<file path="config.mk">
export PLATFORM = ihp-sg13g2
export DESIGN_NAME = riscv_lsu
export DESIGN_NICKNAME = d
export VERILOG_FILES = /design/src/rtl/riscv_lsu.sv
export SDC_FILE = /design/constraint.sdc
export NUM_CORES = 1
export LEC_CHECK = 0
export BUFFER_PORTS_ARGS = -buffer_cell sg13g2_buf_1
export CAP_MARGIN = 20
export CORE_MARGIN = 20
export CORE_UTILIZATION = 55
export CTS_BUF_LIST = sg13g2_buf_8
export DETAILED_ROUTE_END_ITERATION = 8
export PLACE_DENSITY_LB_ADDON = 0.1
export SYNTH_ARGS = -nofsm -noshare
export SYNTH_HDL_FRONTEND = slang
export SYNTH_SLANG_ARGS = --single-unit
</file>
<file path="constraint.sdc">
create_clock -name clk -period 1.5 [get_ports clk]
set_input_delay 0.15 -clock clk [delete_from_list [all_inputs] [get_ports clk]]
set_output_delay 0.15 -clock clk [all_outputs]
set_load 0.005 [all_outputs]
</file>
<file path="src/rtl/riscv_lsu.sv">
// Load/store unit between execute and the riscv_ram data port: one request at a time,
// sign/zero-extended loads, SB/SH done as read-modify-write of a full word.
module riscv_lsu #(
  parameter int WORD_LENGTH = 32,
  parameter int NUM_MEM     = 128
) (
  input  logic                   clk,
  input  logic                   rst,
  input  logic                   req_valid,
  output logic                   req_ready,
  input  logic                   req_we,
  input  logic [2:0]             req_funct3,
  input  logic [WORD_LENGTH-1:0] req_addr,
  input  logic [WORD_LENGTH-1:0] req_wdata,
  output logic                   resp_valid,
  output logic [WORD_LENGTH-1:0] resp_rdata,
  output logic                   resp_err,
  output logic [WORD_LENGTH-1:0] mem_addr,
  output logic                   mem_write_en,
  output logic [WORD_LENGTH-1:0] mem_wdata,
  input  logic [WORD_LENGTH-1:0] mem_dout
);
  localparam logic MEM_WRITE = 1'b1;
  localparam logic [2:0] F3_B  = 3'b000;
  localparam logic [2:0] F3_H  = 3'b001;
  localparam logic [2:0] F3_W  = 3'b010;
  localparam logic [2:0] F3_BU = 3'b100;
  localparam logic [2:0] F3_HU = 3'b101;

  typedef enum logic [1:0] {IDLE, ACCESS, WRITE, RESP} state_t;

  state_t                 state_q, state_d;
  logic                   we_q;
  logic [2:0]             f3_q;
  logic [WORD_LENGTH-1:0] addr_q, wdata_q, merge_q, rdata_q;
  logic                   err_q;

  logic                   f3_ok, align_ok, in_range, req_ok;
  logic [WORD_LENGTH-1:0] shifted, load_data, merged;
  logic                   wr_cycle;

  // Legality of the incoming request, evaluated in IDLE before latching
  always_comb begin
    f3_ok    = 1'b0;
    align_ok = 1'b0;
    case (req_funct3)
      F3_B:  begin f3_ok = 1'b1;    align_ok = 1'b1;                   end
      F3_H:  begin f3_ok = 1'b1;    align_ok = ~req_addr[0];           end
      F3_W:  begin f3_ok = 1'b1;    align_ok = (req_addr[1:0] == 2'b00); end
      F3_BU: begin f3_ok = ~req_we; align_ok = 1'b1;                   end
      F3_HU: begin f3_ok = ~req_we; align_ok = ~req_addr[0];           end
      default: ;
    endcase
    // aligned+3 < NUM_MEM, written without the +3 so it cannot wrap
    in_range = {req_addr[WORD_LENGTH-1:2], 2'b00} < WORD_LENGTH'(NUM_MEM - 3);
    req_ok   = f3_ok & align_ok & in_range;
  end

  always_comb begin
    shifted   = mem_dout >> {addr_q[1:0], 3'b000};
    load_data = '0;
    case (f3_q)
      F3_B:  load_data = {{(WORD_LENGTH-8){shifted[7]}}, shifted[7:0]};
      F3_H:  load_data = {{(WORD_LENGTH-16){shifted[15]}}, shifted[15:0]};
      F3_W:  load_data = mem_dout;
      F3_BU: load_data = {{(WORD_LENGTH-8){1'b0}}, shifted[7:0]};
      F3_HU: load_data = {{(WORD_LENGTH-16){1'b0}}, shifted[15:0]};
      default: ;
    endcase
    merged = mem_dout;
    if (f3_q == F3_H) merged[{addr_q[1], 4'b0000} +: 16] = wdata_q[15:0];
    else              merged[{addr_q[1:0], 3'b000} +: 8] = wdata_q[7:0];
  end

  always_comb begin
    state_d = state_q;
    case (state_q)
      IDLE:    if (req_valid) state_d = req_ok ? ACCESS : RESP;
      ACCESS:  state_d = (we_q && f3_q != F3_W) ? WRITE : RESP;
      WRITE:   state_d = RESP;
      RESP:    state_d = IDLE;
      default: state_d = IDLE;
    endcase
  end

  always_ff @(posedge clk) begin
    if (rst) begin
      state_q <= IDLE;
      we_q    <= 1'b0;
      f3_q    <= '0;
      addr_q  <= '0;
      wdata_q <= '0;
      merge_q <= '0;
      rdata_q <= '0;
      err_q   <= 1'b0;
    end else begin
      state_q <= state_d;
      case (state_q)
        IDLE: if (req_valid) begin
          we_q    <= req_we;
          f3_q    <= req_funct3;
          addr_q  <= req_addr;
          wdata_q <= req_wdata;
          if (!req_ok) begin
            rdata_q <= '0;
            err_q   <= 1'b1;
          end
        end
        // response registers only change on entry to RESP so they hold between responses
        ACCESS: begin
          if (!we_q) begin
            rdata_q <= load_data;
            err_q   <= 1'b0;
          end else if (f3_q == F3_W) begin
            rdata_q <= '0;
            err_q   <= 1'b0;
          end else begin
            merge_q <= merged;
          end
        end
        WRITE: begin
          rdata_q <= '0;
          err_q   <= 1'b0;
        end
        default: ;
      endcase
    end
  end

  assign wr_cycle     = ((state_q == ACCESS) && we_q && (f3_q == F3_W)) || (state_q == WRITE);
  assign req_ready    = (state_q == IDLE);
  assign resp_valid   = (state_q == RESP);
  assign resp_rdata   = rdata_q;
  assign resp_err     = err_q;
  assign mem_addr     = {addr_q[WORD_LENGTH-1:2], 2'b00};
  assign mem_write_en = (wr_cycle && !rst) ? MEM_WRITE : ~MEM_WRITE;
  assign mem_wdata    = (wr_cycle && !rst) ? ((state_q == WRITE) ? merge_q : wdata_q) : '0;
endmodule

</file>
<file path="ihp-sg13g2_excerpts/config.mk">
# Some lines of ihp-sg13g2/config.mk
# The design's config.mk overrides what is set with ?=.
export DONT_USE_CELLS += \
sg13g2_lgcp_1 \
sg13g2_sighold \
sg13g2_slgcp_1 \
sg13g2_dfrbp_2
export IO_PLACER_V ?= Metal2
export IO_PLACER_H ?= Metal3
export CORE_MARGIN ?= 17.5
export PLACE_DENSITY ?= 0.65
export MIN_ROUTING_LAYER    ?= Metal2
export MAX_ROUTING_LAYER    ?= Metal5
</file>
<file path="ihp-sg13g2_excerpts/tech.lef">
# Some lines of ihp-sg13g2/lef/sg13g2_tech.lef
LAYER Metal1
  TYPE ROUTING ;
  DIRECTION HORIZONTAL ;
  PITCH 0.42 ;
  WIDTH 0.16 ;
END Metal1
LAYER Metal2
  TYPE ROUTING ;
  DIRECTION VERTICAL ;
  PITCH 0.48 ;
  WIDTH 0.20 ;
END Metal2
LAYER Metal3
  TYPE ROUTING ;
  DIRECTION HORIZONTAL ;
  PITCH 0.42 ;
  WIDTH 0.20 ;
END Metal3
LAYER Metal4
  TYPE ROUTING ;
  DIRECTION VERTICAL ;
  PITCH 0.48 ;
  WIDTH 0.20 ;
END Metal4
LAYER Metal5
  TYPE ROUTING ;
  DIRECTION HORIZONTAL ;
  PITCH 0.42 ;
  WIDTH 0.20 ;
END Metal5
# Some lines of ihp-sg13g2/lef/sg13g2_stdcell.lef
SITE CoreSite
  CLASS CORE ;
  SIZE 0.48 BY 3.78 ;
END CoreSite
</file>
<file path="ihp-sg13g2_excerpts/setRC.tcl">
# Some lines of ihp-sg13g2/setRC.tcl
# kohm/um and pF/um, for estimates until the routed wires are extracted.
set_layer_rc -layer Metal2 -resistance 2.53519E-03 -capacitance 1.69121E-04
set_layer_rc -layer Metal3 -resistance 1.54329E-03 -capacitance 1.82832E-04
set_layer_rc -layer Metal4 -resistance 6.31424E-04 -capacitance 1.66454E-04
set_layer_rc -layer Metal5 -resistance 6.84051E-04 -capacitance 8.57431E-05
set_wire_rc -signal -resistance 2.07259E-03 -capacitance 1.73072E-04
set_wire_rc -clock -resistance 2.48603E-03 -capacitance 1.44812E-04
</file>
<file path="ihp-sg13g2_excerpts/cells.lib">
/* An excerpt, not the whole library; the values are those that the flow read. It holds, for a
   selection of cell families, the type with the most instances after synthesis of the first run.
   Some cells of the worst setup path after layout of the first run are included. Some of that
   path's arcs have their delay table, in full. Further tables are examples, with their first few
   index points only. Other cells, attributes and tables are omitted. */
/* ihp-sg13g2/lib/sg13g2_stdcell_typ_1p20V_25C.lib */
library (sg13g2_stdcell_typ_1p20V_25C) {
  delay_model : table_lookup;
  capacitive_load_unit (1,pf);
  leakage_power_unit : "1pW";
  time_unit : "1ns";
  voltage_unit : "1V";
  nom_temperature : 25;
  nom_voltage : 1.2;
  operating_conditions (sg13g2_stdcell_typ_1p20V_25C) {
    process : 1;
    temperature : 25;
    voltage : 1.2;
  }
  power_lut_template (POWER_7x7ds1) {
    variable_1 : input_transition_time;
    variable_2 : total_output_net_capacitance;
  }
  lu_table_template (TIMING_DELAY_7x7ds1) {
    variable_1 : input_net_transition;
    variable_2 : total_output_net_capacitance;
  }
  power_lut_template (passive_POWER_7x1ds1) {
    variable_1 : input_transition_time;
  }
  cell (sg13g2_a21oi_1) {
    area : 9.072;
    cell_leakage_power : 114.477;
    pin (Y) {
      direction : "output";
      function : "!((A1*A2)+B1)";
    }
    pin (A1) {
      direction : "input";
      capacitance : 0.00301392;
    }
    pin (A2) {
      direction : "input";
      capacitance : 0.00304949;
    }
    pin (B1) {
      direction : "input";
      capacitance : 0.00287829;
    }
  }
  cell (sg13g2_a21oi_2) {
    area : 14.5152;
    pin (Y) {
      direction : "output";
      function : "!((A1*A2)+B1)";
      timing () {
        related_pin : "A1";
        timing_sense : negative_unate;
        timing_type : combinational;
        cell_rise (TIMING_DELAY_7x7ds1) {
          index_1 ("0.0186, 0.0966, 0.174, 0.3294, 0.6408, 1.263, 2.5074");
          index_2 ("0.001, 0.0468, 0.078, 0.1296, 0.216, 0.36, 0.6");
          values ( \
            "0.0426892, 0.17852, 0.269002, 0.418546, 0.668609, 1.08553, 1.78121", \
            "0.0672979, 0.210893, 0.301835, 0.45173, 0.702437, 1.11971, 1.81559", \
            "0.0802396, 0.238021, 0.330107, 0.480263, 0.7311, 1.14825, 1.84389", \
            "0.0951889, 0.285704, 0.384, 0.537452, 0.789222, 1.20678, 1.90207", \
            "0.110399, 0.361723, 0.476112, 0.64425, 0.905577, 1.32634, 2.02224", \
            "0.124845, 0.46811, 0.612654, 0.813549, 1.10723, 1.55231, 2.25791", \
            "0.1438, 0.608124, 0.804323, 1.06648, 1.4228, 1.93615, 2.69882" \
          );
        }
      }
    }
    pin (A1) {
      direction : "input";
      capacitance : 0.00581304;
    }
    pin (A2) {
      direction : "input";
      capacitance : 0.00608028;
    }
    pin (B1) {
      direction : "input";
      capacitance : 0.00564011;
    }
  }
  cell (sg13g2_buf_1) {
    area : 7.2576;
    cell_leakage_power : 110.317;
    pin (X) {
      direction : "output";
      function : "A";
    }
    pin (A) {
      direction : "input";
      capacitance : 0.00226339;
    }
  }
  cell (sg13g2_dfrbpq_1) {
    area : 48.9888;
    cell_leakage_power : 510.516;
    pin (Q) {
      direction : "output";
      function : "IQ";
    }
    pin (CLK) {
      direction : "input";
      capacitance : 0.00276968;
      internal_power () {
        rise_power (passive_POWER_7x1ds1) {
          index_1 ("0.0186, 0.0966");
          values ( \
            "0.0110468, 0.0106605" \
          );
        }
      }
    }
    pin (D) {
      direction : "input";
      capacitance : 0.00141962;
    }
    pin (RESET_B) {
      direction : "input";
      capacitance : 0.00508666;
    }
    ff (IQ,IQN) {
      clear : "RESET_B'";
      clocked_on : "CLK";
      next_state : "D";
    }
  }
  cell (sg13g2_nand2_1) {
    area : 7.2576;
    cell_leakage_power : 81.2456;
    pin (Y) {
      direction : "output";
      function : "!(A*B)";
      internal_power () {
        related_pin : "B";
        rise_power (POWER_7x7ds1) {
          index_1 ("0.0186, 0.0966");
          index_2 ("0.001, 0.0234, 0.039");
          values ( \
            "0.00191815, 0.00206323, 0.00203896", \
            "0.00176814, 0.00192937, 0.00193448" \
          );
        }
      }
    }
    pin (A) {
      direction : "input";
      capacitance : 0.00288593;
    }
    pin (B) {
      direction : "input";
      capacitance : 0.00297812;
    }
  }
  cell (sg13g2_nand4_1) {
    area : 10.8864;
    pin (Y) {
      direction : "output";
      function : "!(A*B*C*D)";
      timing () {
        related_pin : "D";
        timing_sense : negative_unate;
        timing_type : combinational;
        cell_fall (TIMING_DELAY_7x7ds1) {
          index_1 ("0.0186, 0.0966, 0.174, 0.3294, 0.6408, 1.263, 2.5074");
          index_2 ("0.001, 0.0234, 0.039, 0.0648, 0.108, 0.18, 0.3");
          values ( \
            "0.0829563, 0.26089, 0.383439, 0.585524, 0.924268, 1.4886, 2.429", \
            "0.108794, 0.289985, 0.412895, 0.615797, 0.954387, 1.51909, 2.45905", \
            "0.1265, 0.313436, 0.436884, 0.639755, 0.978807, 1.54337, 2.48389", \
            "0.15249, 0.354015, 0.480567, 0.684932, 1.02435, 1.58912, 2.53059", \
            "0.187634, 0.422377, 0.557601, 0.77073, 1.11463, 1.68012, 2.62139", \
            "0.228723, 0.531543, 0.685669, 0.918641, 1.28188, 1.86062, 2.80524", \
            "0.284925, 0.693449, 0.885356, 1.15815, 1.56272, 2.18255, 3.1595" \
          );
        }
      }
    }
    pin (A) {
      direction : "input";
      capacitance : 0.00287103;
    }
    pin (B) {
      direction : "input";
      capacitance : 0.00301034;
    }
    pin (C) {
      direction : "input";
      capacitance : 0.00302907;
    }
    pin (D) {
      direction : "input";
      capacitance : 0.00299934;
    }
  }
  cell (sg13g2_o21ai_1) {
    area : 9.072;
    cell_leakage_power : 126.64;
    pin (Y) {
      direction : "output";
      function : "!((A1+A2)*B1)";
    }
    pin (A1) {
      direction : "input";
      capacitance : 0.00337155;
    }
    pin (A2) {
      direction : "input";
      capacitance : 0.0033406;
    }
    pin (B1) {
      direction : "input";
      capacitance : 0.00320963;
    }
  }
  cell (sg13g2_or3_1) {
    area : 12.7008;
    pin (X) {
      direction : "output";
      function : "(A+B+C)";
      timing () {
        related_pin : "B";
        timing_sense : positive_unate;
        timing_type : combinational;
        cell_fall (TIMING_DELAY_7x7ds1) {
          index_1 ("0.0186, 0.0966, 0.174, 0.3294, 0.6408, 1.263, 2.5074");
          index_2 ("0.001, 0.0234, 0.039, 0.0648, 0.108, 0.18, 0.3");
          values ( \
            "0.128107, 0.203094, 0.240933, 0.300179, 0.396809, 0.556906, 0.823261", \
            "0.156272, 0.231527, 0.269774, 0.328907, 0.425563, 0.585704, 0.852069", \
            "0.177169, 0.254006, 0.292505, 0.351961, 0.448708, 0.608977, 0.87564", \
            "0.209146, 0.28931, 0.328312, 0.388304, 0.485781, 0.645965, 0.91237", \
            "0.253286, 0.340232, 0.380473, 0.440705, 0.538595, 0.699444, 0.966367", \
            "0.31122, 0.411361, 0.453286, 0.516435, 0.613602, 0.774322, 1.04102", \
            "0.38955, 0.50993, 0.557556, 0.623937, 0.725409, 0.886033, 1.15326" \
          );
        }
      }
    }
    pin (A) {
      direction : "input";
      capacitance : 0.00259423;
    }
    pin (B) {
      direction : "input";
      capacitance : 0.00252763;
    }
    pin (C) {
      direction : "input";
      capacitance : 0.00240308;
    }
  }
}
</file>
The excerpt's cells in the synthesized netlist of the first run
- instances and area (cell type ; count ; total area (um^2)):
    nand2_1 ; 223 ; 1618.4
    a21oi_1 ; 139 ; 1261.0
    dfrbpq_1 ; 135 ; 6613.5
    buf_1 ; 81 ; 587.9
    o21ai_1 ; 48 ; 435.5
    a21oi_2 ; 12 ; 174.2
    or3_1 ; 2 ; 25.4
    nand4_1 ; 2 ; 21.8
    types not in the excerpt (28) ; 336 ; 3506.4
    all cells ; 978 ; 14244.0

Slew, load and delay along the final worst setup path of the first run
Loads are pin plus wire capacitance. Wire resistance can move a delay away from a plain table lookup.
- kind: reg-to-reg
- clock arrival at the launching flip-flop: 0.3057 ns
- arc by arc (cell type ; arc ; edges ; input wire delay (ns) ; input transition (ns) ; fanout ; load (pF) ; cell delay (ns) ; output arrival (ns)):
    dfrbpq_2 ; CLK -> Q ; rise -> fall ; 0.0000 ; 0.0234 ; 7 ; 0.0374 ; 0.2185 ; 0.5242
    nor4_2 ; A -> Y ; fall -> rise ; 0.0004 ; 0.0698 ; 1 ; 0.0056 ; 0.1554 ; 0.6799
    nand4_1 ; D -> Y ; rise -> fall ; 0.0000 ; 0.1090 ; 1 ; 0.0102 ; 0.1862 ; 0.8661
    buf_1 ; A -> X ; fall -> fall ; 0.0002 ; 0.1589 ; 2 ; 0.0068 ; 0.1164 ; 0.9826
    or3_1 ; B -> X ; fall -> fall ; 0.0001 ; 0.0344 ; 4 ; 0.0328 ; 0.2310 ; 1.2137
    a21oi_2 ; A1 -> Y ; fall -> rise ; 0.0010 ; 0.1208 ; 8 ; 0.0443 ; 0.2101 ; 1.4249
    a21o_1 ; A2 -> X ; rise -> rise ; 0.0017 ; 0.2064 ; 1 ; 0.0062 ; 0.1664 ; 1.5931
- arrival time: 1.5932 ns
- required time: 1.6887 ns
- setup slack: 0.0955 ns

==> flow_summary.toml, run 1 <==
[routing]
wire_per_inst_um = 25.9
wl_mm = 36.0
vias_per_cell = 5.59
first_iter_violations = 427
num_vias = 7761
drt-pass1-iter-count = 4
drc_errors = 0
ant_nets = 0

[timing]
fin_worst_skew_ps = 6.44
drv_slew = 0
timing.fmax_mhz = 712
finalSetupViolCount = 0
slew_headroom = 0.813
finalCriticalPeriod_ps = 1400
post-route-period-util = 0.936
tightestPinTransition_ps = 469
drv_fanout = 1
hold_violations = 0

[die]
start_util = 0.573
nWellTaps = 0
io_pins = 203
die_area_sq_um = 40400
core_area_sq_um = 24800
row_count = 41
die_x_um = 201
die_h_um = 201

[critical_path]
cp.required_ps = 1690
path_max_fanout = 8
cp.arrival_ps = 1590
cp-end-kind = "flop"
worstSetupStartpointType = "flop"
critPathKind = "reg -> reg"

[synthesis]
yosys.area.top_type_share = 0.464
synth_seq_cells = 135
avgSynthCellArea_sq_um = 14.6
synth-main-ff-cell = "dfrbpq_1"
yosysWarnings = 1
synth_area_sq_um = 14200
synth_area_leaders = "dfrbpq_1 46%, nand2_1 11%, a21oi_1 8.9%, buf_1 4.1%, o21ai_1 3.1%"
ys_seq_area_frac = 0.464
yosys-top-cells-count = "223 x nand2_1, 139 x a21oi_1, 135 x dfrbpq_1"
syn_inst = 978
synth.distinct_cells = 36
yosysMostFrequentCell = "nand2_1"
yosys.area.top_type = "dfrbpq_1"

[placed_design]
place.gp.congestion = 0.604
post-dp-hpwl_mm = 28.9
io_buffers = 200

[job]
max_cap_violations = 0

[global_route]
first_global_vias = 7902
gr-usage-all-layers = 0.119
antenna_found_initial = 0
grt_pass1_wl_mm = 54.6
grt_overflow_total = 0
grt_start_max_net_pins = 17

[cts]
clkTransAtPathRegs_ps = 20
cts_tree = "built"
cts.root.buffer_cell = "buf_8"
clkLatencyLatePin_ps = 310
cts-htree-levels = 5
clockBufferDepth = 3
cts-buffers-inserted = 49
clock-sinks = 135

[cells_and_area]
design.final.nets = 1486
final_util = 0.730
synthToLayoutAreaGrowth_pct = 27.4
seqCellArea_sq_um = 6620
fillers = 1219
antenna_cells = 0
drive_gt1_frac = 0.0944
multi_input_comb_area_sq_um = 6340

[run_status]
violations = "max-fanout violations"
status = "finished with violations"

[power]
ir_worst_vdd_v = 0.0120
p_per_area_nw_per_um2 = 540
p_leak_nw = 507
power_mw = 9.79

[worst_hold_path]
hold_path.class = "in -> reg"
[worst max-delay path: stages (launching register included)]
cell and delay [ps]:
dfrbpq_2 220, nor4_2 160, nand4_1 190, buf_1 120
or3_1 230, a21oi_2 210, a21o_1 170
[layer usage]
metal   track usage  wire length (um)
Metal2        0.304             19000
Metal3        0.181             15300
Metal4      0.00587              1580
Metal5            0                 4
[flip-flops by register name, indices dropped and copies added, names as in the netlist]
name and count:
merge_q 32, f3_q 3, resp_rdata 32, resp_err 1
we_q 1, addr_q 32, state_q 2, wdata_q 32
[repair_timing]
item | in CTS | in global routing
pin swaps | 1 | 1
resized for setup | 26 | 8
endpoints found under the hold margin | 10 | 2
hold buffers | 10 | 2
setup buffers | 1 | 6
endpoints found under the setup margin | 33 | 56
[cell families after synthesis]
| logic type | synth area share |
|---|---|
| compound gates | 0.191 |
| mux | 0.0167 |
| flops | 0.464 |
| simple gates | 0.234 |
| buf+inv | 0.0934 |
| other cells | 0.00102 |
[area by class of cell]
class	instances	area share
tie	137	0.0548
sequential	135	0.365
clock buffer	49	0.0637
clock inverter	7	0.00210
multi-input combinational	671	0.349
inverter	49	0.0149
timing repair buffer	340	0.150
[power breakdown]
group | switching (mW) | internal [mW]
Combinational | 0.602 | 0.377
Clock | 1.19 | 2.40
Sequential | 0.0876 | 5.13
[cell usage in the layout (no fill, tap or decap), types with 11 or more instances in the layout]
master	n
buf_1	296
nand2_1	221
tiehi	135
a21oi_1	133
dfrbpq_1	129
inv_1	54
buf_8	52
o21ai_1	48
nand3_1	33
a21o_1	33
nor3_1	27
a22oi_1	22
nor2_1	21
buf_2	20
a21oi_2	18
and3_1	17
nand3b_1	17
nand2_2	13
a221oi_1	13
dlygate4sd3_1	12
mux2_1	11
[worst paths after layout]
| path | startpoint | to | slack, ps | cells after the start |
|---|---|---|---|---|
| min | req_wdata[26] | wdata_q[26] | 20 | 3 |
| min reg2reg | addr_q[17] | addr_q[17] | 290 | 2 |
| max reg2reg | state_q[1] | resp_rdata[1] | 100 | 6 |
| max | state_q[1] | resp_rdata[1] | 100 | 6 |
[stage by stage]
stage / setup WS (ps) / hold WS, ps / setup TNS (ps) / std cells / cell area [sq um]
floorplan: 335 / 256 / 0 / 1113 / 15200
global placement: 50.7 / 283 / 0 / 1314 / 16600
detailed placement: 21.8 / 290 / 0 / 1314 / 16600
CTS: 3.52 / 0.150 / 0 / 1380 / 18000
global route: -3.26 / 0.126 / -9.41 / 1388 / 18100
finish: 95.5 / 18.9 / 0 / 1388 / 18100
No activity file was read; power rests on OpenSTA's default activity.
==> inputs of run 2 (changes only) <==
PLACE_DENSITY = 0.82   (was not set)
PLACE_DENSITY_LB_ADDON = not set   (was 0.1)
==> flow_summary.toml, run 2 (same netlist as run 1, synthesis figures left out) <==
[routing]
wire_per_inst_um = 26.0
first_iter_violations = 529
vias_per_cell = 5.66
drc_errors = 0
num_vias = 7807
wl_mm = 35.9
ant_nets = 0
drt-pass1-iter-count = 5

[power]
power_mw = 9.77
ir_worst_vdd_v = 0.00847
p_per_area_nw_per_um2 = 541
p_leak_nw = 512

[critical_path]
worstSetupStartpointType = "flop"
crit_top_cell = "buf_1"
path_max_fanout = 8
cp.arrival_ps = 1270
crit_chain = "nor2b_2 -> nand2_2 -> o21ai_1 -> nand2b_1 -> buf_8 -> buf_1 -> a21oi_1 -> buf_1"
max_stage_delay_ps = 200
crit_slowest_cell = "dfrbpq_2"
cp.required_ps = 1350
critPathKind = "reg -> out"
cp-end-kind = "output port"

[placed_design]
io_buffers = 200
pre_cts_slack_ps = 37.0
dp.cells = 1311
place.gp.congestion = 0.589
post-dp-hpwl_mm = 28.8

[global_route]
gr-usage-all-layers = 0.120
gr-usage-metal3 = 0.188
grt_use_metal2 = 0.302
use_metal4 = 0.00321
antenna_found_initial = 0
grt_pass1_wl_mm = 55.1
top_usage_layer = "Metal2"
grt_overflow_total = 0
first_global_vias = 8016
grt_start_max_net_pins = 17

[cts]
cts_tree = "built"
clkLatencyLatePin_ps = 310
cts-htree-levels = 5
cts.root.buffer_cell = "buf_8"
clock-sinks = 135
cts-buffers-inserted = 49
clkTransAtPathRegs_ps = 20
clockBufferDepth = 3

[cells_and_area]
synthToLayoutAreaGrowth_pct = 26.7
drive_gt1_frac = 0.107
layout_common_cells = "289 x buf_1, 221 x nand2_1, 135 x tiehi"
final_util = 0.726
final_common_cell = "buf_1"
antenna_cells = 0
design.final.nets = 1477
fin_cells = 1379

[timing]
timing.fmax_mhz = 704
drv_fanout = 1
fin_worst_skew_ps = 6.58
post-route-period-util = 0.947
rsz0062_at_grt = "true"
finalSetupViolCount = 0
hold_violations = 0
slew_headroom = 0.816
setup_ws_ps = 80.2
tns_ps = 0
tightestPinTransition_ps = 462
drv_slew = 0
finalCriticalPeriod_ps = 1420

[run_status]
violations = "max-fanout violations"
status = "finished with violations"

[die]
row_count = 41
nWellTaps = 0
die_x_um = 201
io_pins = 203
core_area_sq_um = 24800
die_h_um = 201
start_util = 0.573
die_area_sq_um = 40400

[worst_hold_path]
hold_path.class = "in -> reg"

[job]
max_cap_violations = 0
[run 2: cell count changes in the layout (fill, tap and decap cells not counted), sizes merged]
cell / change
buf: -1
dlygate4sd3: -8
[run 2: layer usage]
layer   up-vias  routed length, um  part of all wire
Metal1     4045                  -                 -
Metal2     3515              18500              0.51
Metal3      241              15900              0.44
Metal4        6               1560             0.043
Metal5        -                 15           0.00042
[run 2: cell type report]
cell class | instances | area [sq um]
clock buffer | 49 | 1160
inverter | 49 | 270
multi-input combinational | 671 | 6410
tie | 137 | 994
fill | 1227 | 6800
clock inverter | 7 | 38.1
sequential | 135 | 6620
timing repair buffer | 331 | 2560
[run 2: power by group]
part	internal [mW]	switching [mW]	total [mW]
Sequential	5.13	0.0975	5.23
Clock	2.40	1.19	3.59
Combinational	0.356	0.594	0.951
Total	7.89	1.88	9.77
[run 2: worst paths after layout]
kind,cells after the start,slack (ps),end,from
worst max register to register,6,130,resp_rdata[18],state_q[1]
worst max-delay path,8,80,mem_wdata[10],state_q[0]
worst min-delay path,3,20,wdata_q[15],req_wdata[15]
worst min register to register,2,290,addr_q[26],addr_q[26]
[run 2: stage by stage]
| stage | hold WS (ps) | instance area (sq um) |
|---|---|---|
| after detailed placement | 290 | 16500 |
| after CTS | 0.188 | 17800 |
| after floorplan | 256 | 15200 |
| after global placement | 284 | 16500 |
| final | 16.7 | 18000 |
| after global routing | 1.87 | 18000 |
[run 2: timing repair]
item                                    CTS  global route
setup buffers                             3             5
pin swaps                                 1             1
endpoints found under the setup margin   32            33
endpoints found under the hold margin     4             0
gates resized for setup                  15            46
cloned                                    0             0
hold buffers                              4             0
[run 2: critical path: cells and delay by family (launching register included)]
family                 cells  cell delay [ps]
AND/OR/NAND/NOR            3              280
AO/OA/AOI/OAI              2              180
buffers and inverters      3              300
flip-flops                 1              200
